Note: the PDK is modified. The flow below ran on ASAP7 with modified .lib files, in which the cells' delays, pin capacitances and power were randomly rescaled. The results are therefore not those of the original ASAP7. The other PDK files (.lef, .gds, wire RC) are unchanged.

## config.mk

```make
export PLATFORM = asap7
export DESIGN_NAME = tinyqv_slice_serdes
export DESIGN_NICKNAME = d
export VERILOG_FILES = /design/src/rtl/tinyqv_slice_serdes.sv
export SDC_FILE = /design/constraint.sdc
export NUM_CORES = 1
export LEC_CHECK = 0
export BC_NLDM_LIB_FILES = /design/modified/asap7sc7p5t_AO_RVT_FF_nldm_211120.lib /design/modified/asap7sc7p5t_INVBUF_RVT_FF_nldm_220122.lib /design/modified/asap7sc7p5t_OA_RVT_FF_nldm_211120.lib /design/modified/asap7sc7p5t_SIMPLE_RVT_FF_nldm_211120.lib /design/modified/asap7sc7p5t_SEQ_RVT_FF_nldm_220123.lib
export BUFFER_PORTS_ARGS = -buffer_cell BUFx3_ASAP7_75t_R
export CAP_MARGIN = 20
export CORE_UTILIZATION = 59
export CORNER = BC
export CTS_BUF_LIST = BUFx16f_ASAP7_75t_R
export CTS_CLUSTER_SIZE = 40
export DETAILED_ROUTE_END_ITERATION = 6
export PLACE_DENSITY = 0.92
export SLEW_MARGIN = 20
export SYNTH_ARGS = -nofsm -noshare
export SYNTH_HDL_FRONTEND = slang
export SYNTH_SLANG_ARGS = --single-unit
```

## constraint.sdc

```tcl
# times in ps, capacitances in fF
create_clock -name clk -period 310 [get_ports clk]
set_clock_uncertainty 10 [all_clocks]
set_input_delay 31 -clock clk [delete_from_list [all_inputs] [get_ports clk]]
set_output_delay 31 -clock clk [all_outputs]
set_load 2 [all_outputs]
```

## src/rtl/tinyqv_slice_serdes.sv

```systemverilog
// Slice serialiser/deserialiser: IN_CH parallel words out LSB slice first, result slices back in.
// Optional TINYQV_SERDES_STALL_EN adds a stall input that freezes the SHIFT pass.
module tinyqv_slice_serdes #(
  parameter int unsigned WORD_W  = 32,
  parameter int unsigned SLICE_W = 4,
  parameter int unsigned IN_CH   = 2,
  localparam int unsigned N      = WORD_W / SLICE_W,
  localparam int unsigned CW     = $clog2(N)
) (
  input  logic                       clk,
  input  logic                       rstn,
`ifdef TINYQV_SERDES_STALL_EN
  input  logic                       stall,
`endif
  input  logic                       in_valid,
  output logic                       in_ready,
  input  logic [IN_CH*WORD_W-1:0]    in_data,
  output logic [IN_CH*SLICE_W-1:0]   ser_slice,
  output logic                       ser_valid,
  output logic [CW-1:0]              ser_idx,
  output logic                       ser_first,
  output logic                       ser_last,
  input  logic [SLICE_W-1:0]         res_slice,
  output logic                       out_valid,
  input  logic                       out_ready,
  output logic [WORD_W-1:0]          out_word
);

  localparam logic [1:0] StIdle  = 2'd0;
  localparam logic [1:0] StShift = 2'd1;
  localparam logic [1:0] StDone  = 2'd2;

  logic [1:0]              state_q, state_d;
  logic [CW-1:0]           idx_q, idx_d;
  logic [IN_CH*WORD_W-1:0] word_q, word_d;
  logic [WORD_W-1:0]       out_word_q, out_word_d;
  logic                    stall_w;
  logic                    idx_at_last;

`ifdef TINYQV_SERDES_STALL_EN
  assign stall_w = stall;
`else
  assign stall_w = 1'b0;
`endif

  assign idx_at_last = (idx_q == CW'(N - 1));

  always_comb begin
    in_ready = 1'b0;
    unique case (state_q)
      StIdle:  in_ready = 1'b1;
      StDone:  in_ready = out_ready;
      default: in_ready = 1'b0;
    endcase
  end

  always_comb begin
    state_d    = state_q;
    idx_d      = idx_q;
    word_d     = word_q;
    out_word_d = out_word_q;
    unique case (state_q)
      StIdle: begin
        if (in_valid) begin
          word_d  = in_data;
          idx_d   = '0;
          state_d = StShift;
        end
      end
      StShift: begin
        if (!stall_w) begin
          out_word_d[int'(idx_q)*SLICE_W +: SLICE_W] = res_slice;
          if (idx_at_last) begin
            idx_d   = '0;
            state_d = StDone;
          end else begin
            idx_d = idx_q + 1'b1;
          end
        end
      end
      StDone: begin
        if (out_ready) begin
          if (in_valid) begin
            word_d  = in_data;
            idx_d   = '0;
            state_d = StShift;
          end else begin
            state_d = StIdle;
          end
        end
      end
      default: state_d = StIdle;
    endcase
  end

  always_ff @(posedge clk) begin
    if (!rstn) begin
      state_q    <= StIdle;
      idx_q      <= '0;
      word_q     <= '0;
      out_word_q <= '0;
    end else begin
      state_q    <= state_d;
      idx_q      <= idx_d;
      word_q     <= word_d;
      out_word_q <= out_word_d;
    end
  end

  // idx is 0 outside SHIFT, so each channel shows its idx-0 slice there
  for (genvar c = 0; c < IN_CH; c++) begin : g_ch
    assign ser_slice[c*SLICE_W +: SLICE_W] =
        word_q[c*WORD_W + int'(idx_q)*SLICE_W +: SLICE_W];
  end

  assign ser_valid = (state_q == StShift) && !stall_w;
  assign ser_idx   = idx_q;
  assign ser_first = ser_valid && (idx_q == '0);
  assign ser_last  = ser_valid && idx_at_last;
  assign out_valid = (state_q == StDone);
  assign out_word  = out_word_q;

endmodule

```

## asap7_excerpts/config.mk

```make
# Excerpt of asap7/config.mk
# The design's config.mk overrides what is set with ?=.
export DONT_USE_CELLS          = *x1p*_ASAP7* *xp*_ASAP7*
export DONT_USE_CELLS          += SDF* ICG*
export PLACE_DENSITY ?= 0.60
export MIN_ROUTING_LAYER       ?= M2
export MIN_CLK_ROUTING_LAYER   ?= M4
export MAX_ROUTING_LAYER       ?= M7
```

## asap7_excerpts/tech.lef

```lef
# Excerpt of asap7/lef/asap7_tech_1x_201209.lef
LAYER M1
  TYPE ROUTING ;
  DIRECTION VERTICAL ;
  PITCH 0.036 ;
  WIDTH 0.018 ;
END M1
LAYER M2
  TYPE ROUTING ;
  DIRECTION HORIZONTAL ;
  WIDTH 0.018 ;
  PITCH 0.045 0.036 ;
END M2
LAYER M3
  TYPE ROUTING ;
  DIRECTION VERTICAL ;
  PITCH 0.036 ;
  WIDTH 0.018 ;
END M3
LAYER M4
  TYPE ROUTING ;
  DIRECTION HORIZONTAL ;
  PITCH 0.048 ;
  WIDTH 0.024 ;
END M4
LAYER M5
  TYPE ROUTING ;
  DIRECTION VERTICAL ;
  PITCH 0.048 ;
  WIDTH 0.024 ;
END M5
LAYER M6
  TYPE ROUTING ;
  DIRECTION HORIZONTAL ;
  PITCH 0.064 ;
  WIDTH 0.032 ;
END M6
LAYER M7
  TYPE ROUTING ;
  DIRECTION VERTICAL ;
  PITCH 0.064 ;
  WIDTH 0.032 ;
  TYPE ROUTING ;
  DIRECTION VERTICAL ;
END M7
# Excerpt of asap7/lef/asap7sc7p5t_28_R_1x_220121a.lef
SITE asap7sc7p5t
  CLASS CORE ;
  SIZE 0.054 BY 0.270 ;
END asap7sc7p5t
```

## asap7_excerpts/setRC.tcl

```tcl
# Excerpt of asap7/setRC.tcl
# kohm/um and fF/um, for estimates until the routed wires are extracted.
set_layer_rc -layer M2 -resistance 4.62311E-02 -capacitance 1.84542E-01
set_layer_rc -layer M3 -resistance 3.63251E-02 -capacitance 1.53955E-01
set_layer_rc -layer M4 -resistance 2.03083E-02 -capacitance 1.89434E-01
set_layer_rc -layer M5 -resistance 1.93005E-02 -capacitance 1.71593E-01
set_layer_rc -layer M6 -resistance 1.18619E-02 -capacitance 1.76146E-01
set_layer_rc -layer M7 -resistance 1.25311E-02 -capacitance 1.47030E-01
set_wire_rc -signal -resistance 3.23151E-02 -capacitance 1.73323E-01
set_wire_rc -clock -resistance 5.13971E-02 -capacitance 1.44549E-01
```

## asap7_excerpts/modified/cells.lib

```liberty
/* modified .lib (not the original values) */
/* Excerpt of the modified library that the flow read. Cells: for some kinds of gate, the type with
   the most total area after synthesis (run 1). Some cells of the worst setup path after layout (run
   1) are included. Some of that path's arcs have their delay table, with only the index points near
   the path's slews and loads. Of an arc's conditions, only those that set its delay on the path are
   kept. The other tables are samples, cut to their first index points. All files have the units and
   conditions of the first. Other cells, attributes and tables are omitted. */
/* /design/modified/asap7sc7p5t_AO_RVT_FF_nldm_211120.lib (modified) */
library (asap7sc7p5t_AO_RVT_FF_nldm_211120) {
  delay_model : table_lookup;
  capacitive_load_unit (1,ff);
  leakage_power_unit : "1pW";
  time_unit : "1ps";
  voltage_unit : "1V";
  input_threshold_pct_fall : 50;
  input_threshold_pct_rise : 50;
  nom_voltage : 0.77;
  output_threshold_pct_fall : 50;
  output_threshold_pct_rise : 50;
  slew_lower_threshold_pct_fall : 10;
  slew_lower_threshold_pct_rise : 10;
  slew_upper_threshold_pct_fall : 90;
  slew_upper_threshold_pct_rise : 90;
  lu_table_template (delay_template_7x7_x1) {
    variable_1 : input_net_transition;
    variable_2 : total_output_net_capacitance;
  }
  cell (AO21x1_ASAP7_75t_R) {
    area : 0.08748;
    leakage_power () {
      value : 91.8569;
    }
    pin (Y) {
      direction : output;
      function : "(A1 * A2) + (B)";
      max_capacitance : 46.08;
      timing () {
        related_pin : "B";
        timing_sense : positive_unate;
        timing_type : combinational;
        when : "(!A1 * A2)";
        cell_fall (delay_template_7x7_x1) {
          index_1 ("5, 10");
          index_2 ("0.72, 1.44");
          values ( \
            "16.1848, 18.5424", \
            "17.3888, 19.7482" \
          );
        }
      }
    }
    pin (A1) {
      direction : input;
      capacitance : 0.446406;
    }
    pin (A2) {
      direction : input;
      capacitance : 0.456605;
    }
    pin (B) {
      direction : input;
      capacitance : 0.456813;
    }
  }
}
/* /design/modified/asap7sc7p5t_INVBUF_RVT_FF_nldm_220122.lib (modified) */
library (asap7sc7p5t_INVBUF_RVT_FF_nldm_211120) {
  lu_table_template (delay_template_7x7_x1) {
    variable_1 : input_net_transition;
    variable_2 : total_output_net_capacitance;
  }
  cell (BUFx2_ASAP7_75t_R) {
    area : 0.0729;
    leakage_power () {
      value : 106.114;
    }
    pin (Y) {
      direction : output;
      function : "A";
      max_capacitance : 92.16;
    }
    pin (A) {
      direction : input;
      capacitance : 0.444322;
    }
  }
  cell (BUFx3_ASAP7_75t_R) {
    area : 0.08748;
    pin (Y) {
      direction : output;
      function : "A";
      max_capacitance : 92.16;
      timing () {
        related_pin : "A";
        timing_sense : positive_unate;
        timing_type : combinational;
        cell_rise (delay_template_7x7_x1) {
          index_1 ("5, 10, 20");
          index_2 ("1.44, 2.88");
          values ( \
            "15.0788, 17.2519", \
            "17.0661, 19.2109", \
            "20.5732, 22.7435" \
          );
        }
      }
    }
    pin (A) {
      direction : input;
      capacitance : 0.534005;
    }
  }
  cell (INVx1_ASAP7_75t_R) {
    area : 0.04374;
    leakage_power () {
      value : 29.3546;
    }
    pin (Y) {
      direction : output;
      function : "!A";
      max_capacitance : 46.08;
      timing () {
        related_pin : "A";
        timing_sense : negative_unate;
        timing_type : combinational;
        cell_rise (delay_template_7x7_x1) {
          index_1 ("5, 10");
          index_2 ("0.72, 1.44, 2.88");
          values ( \
            "7.1558, 9.8767, 15.2047", \
            "9.19217, 12.1936, 17.4976" \
          );
        }
      }
    }
    pin (A) {
      direction : input;
      capacitance : 0.656367;
    }
  }
}
/* /design/modified/asap7sc7p5t_OA_RVT_FF_nldm_211120.lib (modified) */
library (asap7sc7p5t_OA_RVT_FF_nldm_211120) {
  lu_table_template (delay_template_7x7_x1) {
    variable_1 : input_net_transition;
    variable_2 : total_output_net_capacitance;
  }
  power_lut_template (power_template_7x7_x1) {
    variable_1 : input_transition_time;
    variable_2 : total_output_net_capacitance;
  }
  cell (OA211x2_ASAP7_75t_R) {
    area : 0.11664;
    leakage_power () {
      value : 65.922;
    }
    pin (Y) {
      direction : output;
      function : "(A1 * B * C) + (A2 * B * C)";
      max_capacitance : 92.16;
      internal_power () {
        related_pin : "C";
        when : "(!A1 * A2 * B)";
        rise_power (power_template_7x7_x1) {
          index_1 ("5, 10, 20");
          index_2 ("1.44, 2.88, 5.76");
          values ( \
            "0.249127, 0.25564, 0.265664", \
            "0.246817, 0.253109, 0.26322", \
            "0.243949, 0.249265, 0.252365" \
          );
        }
      }
    }
    pin (A1) {
      direction : input;
      capacitance : 0.476226;
    }
    pin (A2) {
      direction : input;
      capacitance : 0.501969;
    }
    pin (B) {
      direction : input;
      capacitance : 0.384575;
    }
    pin (C) {
      direction : input;
      capacitance : 0.39359;
    }
  }
  cell (OA222x2_ASAP7_75t_R) {
    area : 0.17496;
    pin (Y) {
      direction : output;
      function : "(A1 * B1 * C1) + (A1 * B1 * C2) + (A1 * B2 * C1) + (A1 * B2 * C2) + (A2 * B1 * C1) + (A2 * B1 * C2) + (A2 * B2 * C1) + (A2 * B2 * C2)";
      max_capacitance : 92.16;
      timing () {
        related_pin : "C1";
        timing_sense : positive_unate;
        timing_type : combinational;
        when : "(A1 * A2 * B1 * B2 * !C2)";
        cell_fall (delay_template_7x7_x1) {
          index_1 ("5, 10, 20");
          index_2 ("1.44, 2.88, 5.76");
          values ( \
            "21.509, 24.0462, 28.1451", \
            "22.8295, 25.369, 29.4797", \
            "25.6366, 28.1827, 32.2891" \
          );
        }
      }
    }
    pin (A1) {
      direction : input;
      capacitance : 0.574506;
    }
    pin (A2) {
      direction : input;
      capacitance : 0.536238;
    }
    pin (B1) {
      direction : input;
      capacitance : 0.535153;
    }
    pin (B2) {
      direction : input;
      capacitance : 0.49507;
    }
    pin (C1) {
      direction : input;
      capacitance : 0.538241;
    }
    pin (C2) {
      direction : input;
      capacitance : 0.508859;
    }
  }
}
/* /design/modified/asap7sc7p5t_SIMPLE_RVT_FF_nldm_211120.lib (modified) */
library (asap7sc7p5t_SIMPLE_RVT_FF_nldm_250407) {
  lu_table_template (delay_template_7x7) {
    variable_1 : input_net_transition;
    variable_2 : total_output_net_capacitance;
  }
  power_lut_template (power_template_7x7) {
    variable_1 : input_transition_time;
    variable_2 : total_output_net_capacitance;
  }
  cell (AND2x2_ASAP7_75t_R) {
    area : 0.08748;
    cell_leakage_power : 118.806;
    leakage_power () {
      value : 118.806;
    }
    pin (Y) {
      direction : output;
      function : "(A * B)";
      max_capacitance : 92.16;
      timing () {
        related_pin : "A";
        timing_sense : positive_unate;
        timing_type : combinational;
        cell_fall (delay_template_7x7) {
          index_1 ("20, 40, 80");
          index_2 ("1.44, 2.88");
          values ( \
            "17.2397, 19.2036", \
            "21.821, 23.8716", \
            "28.3098, 30.5315" \
          );
        }
      }
    }
    pin (A) {
      direction : input;
      capacitance : 0.41849;
    }
    pin (B) {
      direction : input;
      capacitance : 0.426988;
    }
  }
  cell (NAND2x1_ASAP7_75t_R) {
    area : 0.08748;
    cell_leakage_power : 79.5949;
    leakage_power () {
      value : 79.5949;
    }
    pin (Y) {
      direction : output;
      function : "(!A) + (!B)";
      max_capacitance : 46.08;
      timing () {
        related_pin : "A";
        timing_sense : negative_unate;
        timing_type : combinational;
        cell_rise (delay_template_7x7) {
          index_1 ("5, 10");
          index_2 ("0.72, 1.44");
          values ( \
            "6.4366, 8.09848", \
            "7.797, 9.46881" \
          );
        }
      }
      internal_power () {
        related_pin : "B";
        rise_power (power_template_7x7) {
          index_1 ("5, 10");
          index_2 ("0.72, 1.44");
          values ( \
            "0.370359, 0.404922", \
            "0.337789, 0.367776" \
          );
        }
      }
    }
    pin (A) {
      direction : input;
      capacitance : 0.809235;
    }
    pin (B) {
      direction : input;
      capacitance : 0.810412;
    }
  }
  cell (NOR2x1_ASAP7_75t_R) {
    area : 0.08748;
    cell_leakage_power : 30.7348;
    leakage_power () {
      value : 30.7348;
    }
    pin (Y) {
      direction : output;
      function : "(!A * !B)";
      max_capacitance : 46.08;
      timing () {
        related_pin : "A";
        timing_sense : negative_unate;
        timing_type : combinational;
        cell_rise (delay_template_7x7) {
          index_1 ("5, 10, 20");
          index_2 ("0.72, 1.44");
          values ( \
            "6.31528, 8.07355", \
            "7.44964, 9.26403", \
            "8.91106, 11.0743" \
          );
        }
      }
    }
    pin (A) {
      direction : input;
      capacitance : 0.740819;
    }
    pin (B) {
      direction : input;
      capacitance : 0.750849;
    }
  }
  cell (OR2x2_ASAP7_75t_R) {
    area : 0.08748;
    cell_leakage_power : 68.3514;
    leakage_power () {
      value : 68.3514;
    }
    pin (Y) {
      direction : output;
      function : "(A) + (B)";
      max_capacitance : 92.16;
      timing () {
        related_pin : "A";
        timing_sense : positive_unate;
        timing_type : combinational;
        cell_rise (delay_template_7x7) {
          index_1 ("5, 10");
          index_2 ("1.44, 2.88, 5.76");
          values ( \
            "13.7124, 15.9734, 19.9595", \
            "15.2106, 17.4659, 21.4593" \
          );
        }
      }
    }
    pin (A) {
      direction : input;
      capacitance : 0.43633;
    }
    pin (B) {
      direction : input;
      capacitance : 0.434752;
    }
  }
}
/* /design/modified/asap7sc7p5t_SEQ_RVT_FF_nldm_220123.lib (modified) */
library (asap7sc7p5t_SEQ_RVT_FF_nldm_220123) {
  lu_table_template (delay_template_7x7) {
    variable_1 : input_net_transition;
    variable_2 : total_output_net_capacitance;
  }
  power_lut_template (passive_power_template_7x1) {
    variable_1 : input_transition_time;
  }
  cell (DFFHQNx1_ASAP7_75t_R) {
    area : 0.2916;
    leakage_power () {
      value : 97.9537;
    }
    pin (QN) {
      direction : output;
      function : "IQN";
      max_capacitance : 46.08;
    }
    pin (CLK) {
      direction : input;
      capacitance : 0.422828;
      internal_power () {
        when : "(!D * !QN)";
        fall_power (passive_power_template_7x1) {
          index_1 ("5, 10");
          values ( \
            "1.07301, 1.06435" \
          );
        }
      }
    }
    pin (D) {
      direction : input;
      capacitance : 0.503293;
    }
    ff (IQN,IQNN) {
      clocked_on : "CLK";
      next_state : "!D";
    }
  }
  cell (DFFHQNx2_ASAP7_75t_R) {
    area : 0.30618;
    pin (QN) {
      direction : output;
      function : "IQN";
      max_capacitance : 92.16;
      timing () {
        related_pin : "CLK";
        timing_sense : non_unate;
        timing_type : rising_edge;
        cell_fall (delay_template_7x7) {
          index_1 ("10, 20");
          index_2 ("11.52, 23.04");
          values ( \
            "77.9331, 97.8629", \
            "81.3772, 101.308" \
          );
        }
      }
    }
    pin (CLK) {
      direction : input;
      capacitance : 0.422787;
    }
    pin (D) {
      direction : input;
      capacitance : 0.503458;
    }
    ff (IQN,IQNN) {
      clocked_on : "CLK";
      next_state : "!D";
    }
  }
}
```

(results with the modified .lib)
=== Cells and area after synthesis (run 1), for the excerpt's cell types ===
{| class="wikitable"
|+ Cells by type
! library cell !! number !! area of all instances (um^2)
|-
| DFFHQNx1 || 101 || 29.452
|-
| OA211x2 || 111 || 12.947
|-
| NAND2x1 || 96 || 8.398
|-
| INVx1 || 53 || 2.318
|-
| BUFx2 || 24 || 1.750
|-
| BUFx3 || 17 || 1.487
|-
| OR2x2 || 16 || 1.400
|-
| AO21x1 || 14 || 1.225
|-
| AND2x2 || 13 || 1.137
|-
| OA222x2 || 4 || 0.700
|-
| NOR2x1 || 4 || 0.350
|-
| types not in the excerpt (16) || 52 || 5.919
|-
| all cells || 505 || 67.083
|}

=== Worst setup path after layout (run 1), arc by arc ===
With extracted wires. A load is pins plus wire; the timer also models wire resistance, so a delay can differ from the table's value at that load.

* Kind: register -> output
* Launch clock arrival: 46.4 ps

{| class="wikitable"
|+ Arc by arc
! library cell !! timing arc !! edges !! input wire delay (ps) !! input transition (ps) !! load capacitance (fF) !! cell delay (ps) !! arrival at the output (ps)
|-
| DFFHQNx2 || CLK->QN || rise->fall || 0.0 || 11.8 || 12.14 || 78.9 || 125.3
|-
| BUFx3 || A->Y || fall->fall || 1.1 || 57.6 || 9.33 || 40.5 || 166.9
|-
| AND2x2 || A->Y || fall->fall || 3.1 || 29.5 || 1.17 || 19.0 || 189.0
|-
| AO21x1 || B->Y || fall->fall || 0.2 || 6.3 || 1.03 || 17.4 || 206.5
|-
| OA222x2 || C1->Y || fall->fall || 0.2 || 10.6 || 1.15 || 22.5 || 229.2
|-
| AOI21x1 || A2->Y || fall->rise || 0.1 || 9.0 || 0.95 || 9.9 || 239.2
|-
| BUFx3 || A->Y || rise->rise || 0.1 || 16.9 || 2.43 || 20.9 || 260.2
|}

* Data arrival time: 260.6 ps
* Data required time: 269.0 ps
* Slack: 8.4 ps

(results with the modified .lib)
==> results of run 1 <==
==> through the flow <==
step	total power [µW]	hold WS, ps	std cells	utilization (%)
finish	1730	5.72	746	76.9
global route	1750	4.09	746	76.9
CTS	1720	0.190	743	76.7
floorplan	974	28.4	505	-
detailed placement	1040	41.9	662	68.7
global placement	1030	41.8	662	68.7
==> kinds of logic after synthesis <==
| family | Yosys count | share of synthesized area [%] |
|---|---|---|
| flops | 101 | 43.9 |
| compound gates | 157 | 27.3 |
| simple gates | 146 | 19.3 |
| buf+inv | 101 | 9.43 |
==> synth_stat cells, drive strengths merged <==
library cell / n
OA22: 1
OAI22: 3
NOR2: 4
DFFHQN: 101
OA21: 10
AO21: 14
NAND2: 97
OR3: 5
AOI21: 6
OR2: 16
AOI211: 4
OR4: 5
AND2: 13
OAI21: 4
INV: 56
OA222: 4
BUF: 45
OR5: 2
OA211: 111
AND3: 4
==> worst register-to-register path, stage delays in order, from the launching register on <==
cell	delay, ps
DFFHQNx1	77
AND2x2	21
OAI21x1	8
BUFx6f	33
OA211x2	131
==> what timing repair did <==
action / in CTS / in global routing
hold buffers: 65 / 3
setup endpoints to repair: 2 / 0
gates resized for setup: 1 / 0
hold endpoints to repair: 67 / 9
==> power groups by stage <==
stage               Combinational, µW  Sequential, µW  Clock, µW
finish                            249             801        681
detailed placement                215             821          0
global placement                  213             821          0
floorplan                         157             817          0
global route                      253             802        694
CTS                               239             800        680
==> registers in the layout (all words and copies together) (netlist names) <==
register,flops
out_word,32
ser_idx,3
state_q,2
word_q,64
==> final timing paths <==
kind	from	endpoint	slack, ps	cells past startpoint
min	in_data[53]	word_q[53]$_SDFFE_PN0P_	6	3
min reg2reg	word_q[4]$_SDFFE_PN0P_	word_q[4]$_SDFFE_PN0P_	50	2
max reg2reg	state_q[0]$_SDFFE_PN0P_	word_q[11]$_SDFFE_PN0P_	28	4
max	ser_idx[1]$_SDFFE_PN0P_	ser_slice[0]	8	6
==> layer usage <==
| metal | GRT usage (%) | share of wire (%) | up-vias |
|---|---|---|---|
| M1 | - | - | 2046 |
| M2 | 25.2 | 35 | 2792 |
| M4 | 3.39 | 11 | 89 |
| M5 | 4.21 | 4.4 | 0 |
| M6 | 0 | 0 | 0 |
| M7 | 0 | 0 | - |
| M3 | 23.9 | 50 | 429 |
==> area by class of cell <==
class | count | share of cell area [%]
tap | 78 | 2.65
clock inverter | 4 | 0.374
inverter | 56 | 2.96
clock buffer | 12 | 4.49
multi-input combinational | 303 | 36.5
sequential | 101 | 34.4
timing repair buffer | 192 | 18.6
==> metrics.md, run 1 <==
| Metric | Value |
|---|---|
| Status | finished clean |
| Synth Net Count | between 500 and 600 |
| Max clock buf depth | 2 |
| Setup repair after global routing missed its margin | false |
| Cell count after synthesis | 505 |
| Share of the clock period used by the worst path | a little under 100% |
| Routed wire length | between 1.5 and 2 mm |
| Layout-stage area growth over the synthesis result | 27.7% |
| Top library cells by usage in the layout, fill and taps aside | 122 x BUFx3, 111 x OA211x2, 100 x DFFHQNx1, 96 x NAND2x1, 68 x BUFx2 |
| Detailed-placement wirelength estimate | around 1000 µm |
| Placeable core region | ~110 µm² |
| Port Buffer Count | roughly 120 |
| Synthesized area per cell | around 0.13 µm² |
| Wire length of the first global-routing pass | ~2.4 mm |
| Final setup slack of the worst path | ~8.4 ps |
| Clock Latency Late Sink | between 40 and 50 ps |
| Area of combinational cells with multiple inputs | between 30 and 40 µm² |
| Tot GR Track Use | between 10% and 20% |
| Most common library cell in the layout ignoring fill and taps | BUFx3 |
| Initial cell density of the core | 60.2% |
| Remaining antenna violation count after routing | 0 |
| Via-per-instance ratio | 7.18 |
| Total gr overflow | 0 |
| Switching power | 275 µW |
| Min-delay worst type | input pin to flip-flop |
| Nature of the critical path endpoint | output pin |
| Series of cell instances along the critical path | BUFx3 > AND2x2 > AO21x1 > OA222x2 > AOI21x1 > BUFx3 |
| Boundary Pins | 120 |
| Cell area after placement | 76.5 µm² |
| Final setup violation count | 0 |
| Critical Setup Path Class | flip-flop to output pin |
| Share of post-route cells with drive strength above 1 | between 50 and 60% |
| Category of the worst setup path launch point | flip-flop |
| Summed area of non-filler cells in the final layout | approximately 86 µm² |
| Switching power share of the total | 15.9% |
| Areal power density over the cells | slightly above 20000 nW/µm² |
| WL per Instance | around 2 µm |
| Post-Synthesis Cell Area | 67.1 µm² |
| Internal power of the cells | about 1500 µW |
| Cell at the slowest stage of the critical path | DFFHQNx2 |
| Fillers | between 400 and 500 |
| Logic gate share of total power | between 10% and 20% |
| Required arrival time at the worst endpoint | ~270 ps |
| Worst-path fanout max | 15 |
| Die area | ~160 µm² |
| Max Cap Viol | 0 |
| Total buffers and inverters traversed by the critical path | 2 |
| Clock transition at path regs | 14 ps |
| Storage element area | 29.5 µm² |
| Num CTS Buffers | 9 |
| TritonRoute pass-1 iters | 4 |
| Synth area leader | DFFHQNx1 |
| Most frequent cell on the critical path | BUFx3 |
| Clock H-tree levels | 3 |
| Final critical path time including I/O delays and setup | between 300 and 400 ps |
| M3 WL post-DR | around 770 µm |
| X dimension of the die | ~13 µm |
| IR drop worst, VDD | between 8 and 9 mV |
| Leading post-synthesis cells by cell area | DFFHQNx1 44%, OA211x2 19%, NAND2x1 13% |
| Nets | ~740 |
| Count of synthesis-stage warnings from yosys | 1 |
| Aggregate negative setup slack | 0 ps |
| Sequential area share after synthesis | 43.9% |
| F_max | about 3300 MHz |
| Post-synthesis sequential element count | 101 |
| Crit-path max cell delay | ~80 ps |
| Worst slew pin tran | ~250 ps |
| Placement row count | 39 |
| Detailed router's first-iteration violation count | 179 |
| Number of design rule violations left after detail routing | 0 |
| Static Leakage | between 0.05 and 0.06 µW |
| Crit path max-delay family | flip-flops |
| Clock Power Share | between 30% and 40% |
| Data arrival time of the critical path | 261 ps |
| Maximum number of pins on one net before global-route repair | ~120 |
| Total via count in the routed design | ~5400 |
| Antenna cell count | 0 |
| Number of global-route vias before repair | 5065 |
| Relative slew margins | approximately a fifth |
| Die Span Y | around 13 µm |
| Final Slew Violations | 0 |
| Total length of routed M4 wires | between 150 and 200 µm |
| Wire length on M2 | around 530 µm |
| Hold Fails Final Rpt | 0 |
| Pre-CTS WS | roughly 43 ps |
| Cell at the root of the clock tree | BUFx16f |
| Postcts setup bufs | 0 |
| Routability cong. | 0.544 |
| Clock Sinks | a little over 100 |
| Register share of total power | between 40% and 50% |
| CTS tree | built |
| Number of unique standard cell types used by synthesis | 27 |
| Yosys top cell area share | 43.9% |
Power figures use the tool's default switching activity.
==> run 2: changes to the inputs <==
--- a/config.mk
+++ b/config.mk
@@ -6,7 +6,7 @@
 export NUM_CORES = 1
 export LEC_CHECK = 0
 export BC_NLDM_LIB_FILES = /design/modified/asap7sc7p5t_AO_RVT_FF_nldm_211120.lib /design/modified/asap7sc7p5t_INVBUF_RVT_FF_nldm_220122.lib /design/modified/asap7sc7p5t_OA_RVT_FF_nldm_211120.lib /design/modified/asap7sc7p5t_SIMPLE_RVT_FF_nldm_211120.lib /design/modified/asap7sc7p5t_SEQ_RVT_FF_nldm_220123.lib
-export BUFFER_PORTS_ARGS = -buffer_cell BUFx3_ASAP7_75t_R
+export BUFFER_PORTS_ARGS = -buffer_cell BUFx2_ASAP7_75t_R
 export CAP_MARGIN = 20
 export CORE_UTILIZATION = 59
 export CORNER = BC
(results with the modified .lib)
==> metrics.md, run 2 (synthesized netlist as in run 1, its figures left out) <==
| Metric | Value |
|---|---|
| F_max | 3370 MHz (+1.5%) |
| Cell at the root of the clock tree | BUFx16f |
| Series of cell instances along the critical path | BUFx4f > INVx3 > NAND2x1 > OA222x2 > AOI21x1 > BUFx2 |
| Category of the worst setup path launch point | flip-flop |
| Most common library cell in the layout ignoring fill and taps | BUFx2 |
| Register name with the most flops | word_q |
| Areal power density over the cells | 20300 nW/µm² (+0.57%) |
| Die Span Y | 12.7 µm (unchanged) |
| Critical Path Source | ser_idx[1]$_SDFFE_PN0P_ |
| Final critical path time including I/O delays and setup | 297 ps (-4.52 ps) |
| Final setup violation count | 0 (unchanged) |
| Placement row count | 39 (unchanged) |
| IR drop worst, VDD | 11.8 mV (+41%) |
| Internal reg-to-reg setup slack | 37 ps (+9 ps) |
| Via-per-instance ratio | 7.10 (-1.1%) |
| Pre-CTS WS | 47.7 ps (+4.99 ps) |
| Remaining antenna violation count after routing | 0 (unchanged) |
| Nature of the critical path endpoint | output pin |
| Relative slew margins | 32.9% (+12 points) |
| Crit path max-delay family | buffers and inverters |
| Fillers | 465 (+2.2%) |
| Data arrival time of the critical path | 256 ps (-5 ps) |
| Worst-path fanout max | 32 (+17) |
| Cell at the slowest stage of the critical path | DFFHQNx1 |
| Number of design rule violations left after detail routing | 0 (unchanged) |
| Total gr overflow | 0 (unchanged) |
| Static Leakage | 0.0467 µW (-7.9%) |
| Required arrival time at the worst endpoint | 269 ps (about the same) |
| Status | finished clean |
| Number of flip-flops in the largest register | 64 (unchanged) |
| Port Buffer Count | 119 (unchanged) |
| Total stage count of the critical path | 6 (unchanged) |
| Setup repair after global routing missed its margin | false |
| Worst r2r dst | word_q[1]$_SDFFE_PN0P_ |
| Detailed-placement wirelength estimate | 968 µm (-0.84%) |
| Min-delay worst type | input pin to flip-flop |
| Number of global-route vias before repair | 5051 (-0.28%) |
| Crit-path max cell delay | 49 ps (-30 ps) |
| Max clock buf depth | 2 (unchanged) |
| Num CTS Buffers | 9 (unchanged) |
| Share of the clock period used by the worst path | 95.8% (-1.5 points) |
| WL per Instance | 2.03 µm (-1.7%) |
| Critical Setup Path Class | flip-flop to output pin |
| Origin of the critical flop-to-flop path | state_q[0]$_SDFFE_PN0P_ |
| Final setup slack of the worst path | 13.0 ps (+4.52 ps) |
| Total buffers and inverters traversed by the critical path | 3 (+1) |
| Die area | 160 µm² (unchanged) |
| M3 WL post-DR | 748 µm (-2.7%) |
| Critical path endpoint | ser_slice[0] |
| Worst slew pin tran | 215 ps (-37.4 ps) |
| Final Slew Violations | 0 (unchanged) |
| Clock Latency Late Sink | 46 ps (about the same) |
| Tot GR Track Use | 11.5% (-0.11 points) |
| Clock transition at path regs | 12 ps (-2 ps) |
| Wire length on M2 | 507 µm (-5.1%) |
| Initial cell density of the core | 60.2% (unchanged) |
| Aggregate negative setup slack | 0 ps (unchanged) |
| Postcts setup bufs | 0 (unchanged) |
| Top library cells by usage in the layout, fill and taps aside | 183 x BUFx2, 111 x OA211x2, 101 x DFFHQNx1, 96 x NAND2x1, 53 x INVx1 |
| Clock H-tree levels | 3 (unchanged) |
| Length in cells of the worst reg-to-reg path | 4 (unchanged) |
| Maximum number of pins on one net before global-route repair | 115 (unchanged) |
| Boundary Pins | 120 (unchanged) |
| CTS tree | built |
| Clock Sinks | 101 (unchanged) |
| Wire length of the first global-routing pass | 2.43 mm (-0.53%) |
| X dimension of the die | 12.7 µm (unchanged) |
| Antenna cell count | 0 (unchanged) |
| Placeable core region | 111 µm² (unchanged) |
| Hold Fails Final Rpt | 0 (unchanged) |
| Routed wire length | 1.50 mm (-2.2%) |
| Total length of routed M4 wires | 183 µm (+12%) |
| TritonRoute pass-1 iters | 6 (+2) |
| Total via count in the routed design | 5270 (-1.6%) |
| Detailed router's first-iteration violation count | 227 (+27%) |
| Nets | 732 (-0.41%) |
| Max Cap Viol | 0 (unchanged) |
| Layout-stage area growth over the synthesis result | 24.7% |
| Routability cong. | 0.534 (-1.8%) |
| Share of post-route cells with drive strength above 1 | 54.7% (-0.42 points) |
==> run 2: final cells by class <==
class,count,area (µm²),share of cell area [%]
multi-input cells,303,31.3,37.4
flip-flops and latches,101,29.5,35.2
repair buffers,189,14.0,16.8
clock buffers,12,3.85,4.60
inverters,56,2.55,3.05
well taps,78,2.27,2.72
clock inverters,3,0.204,0.244
==> run 2: worst min-delay path by stage <==
stage	startpoint	endpoint	slack (ps)	cells past startpoint
after floorplan	res_slice[0]	out_word[0]$_SDFFE_PN0P_	28	1
after global placement	in_data[50]	word_q[50]$_SDFFE_PN0P_	43	2
after detailed placement	in_data[37]	word_q[37]$_SDFFE_PN0P_	43	2
after CTS	res_slice[1]	out_word[9]$_SDFFE_PN0P_	4	2
after global routing	res_slice[1]	out_word[25]$_SDFFE_PN0P_	4	2
final	res_slice[1]	out_word[9]$_SDFFE_PN0P_	5	2
==> run 2: per-stage QoR <==
| step | hold WS [ps] | instance area, µm² | utilization, % | instances | total power (µW) |
|---|---|---|---|---|---|
| 6_report | 5.21 | 83.6 | 75.1 | 742 | 1700 |
| 5_1_grt | 3.68 | 83.6 | 75.1 | 742 | 1720 |
| 4_1_cts | 3.85 | 83.6 | 75.0 | 742 | 1690 |
| 3_5_place_dp | 43.0 | 74.9 | 67.2 | 663 | 1020 |
| 3_3_place_gp | 42.8 | 74.9 | 67.2 | 663 | 1020 |
| 2_1_floorplan | 28.4 | 67.1 | - | 505 | 974 |
==> run 2: what timing repair did <==
action                                 in CTS  in global routing
endpoints found under the hold margin      64                  0
hold buffers                               64                  0
gates resized for setup                     1                  1
setup endpoints to repair                   2                  2
pin swaps                                   0                  0
cloned                                      0                  0
==> run 2: power breakdown <==
| group | leakage, µW | total, µW | switching [µW] | internal, µW |
|---|---|---|---|---|
| clock | 0.00489 | 668 | 169 | 499 |
| sequential | 0.0106 | 801 | 19.6 | 781 |
| combinational | 0.0311 | 230 | 76.4 | 153 |
| total | 0.0467 | 1700 | 265 | 1430 |
==> run 2: layer usage <==
metal,up-vias,share of wire (%),track usage [%]
M1,2039,-,-
M2,2701,34,25.3
M3,450,50,23.3
M4,80,12,3.56
M5,0,4.2,4.08
M6,0,0,0
M7,-,0,0
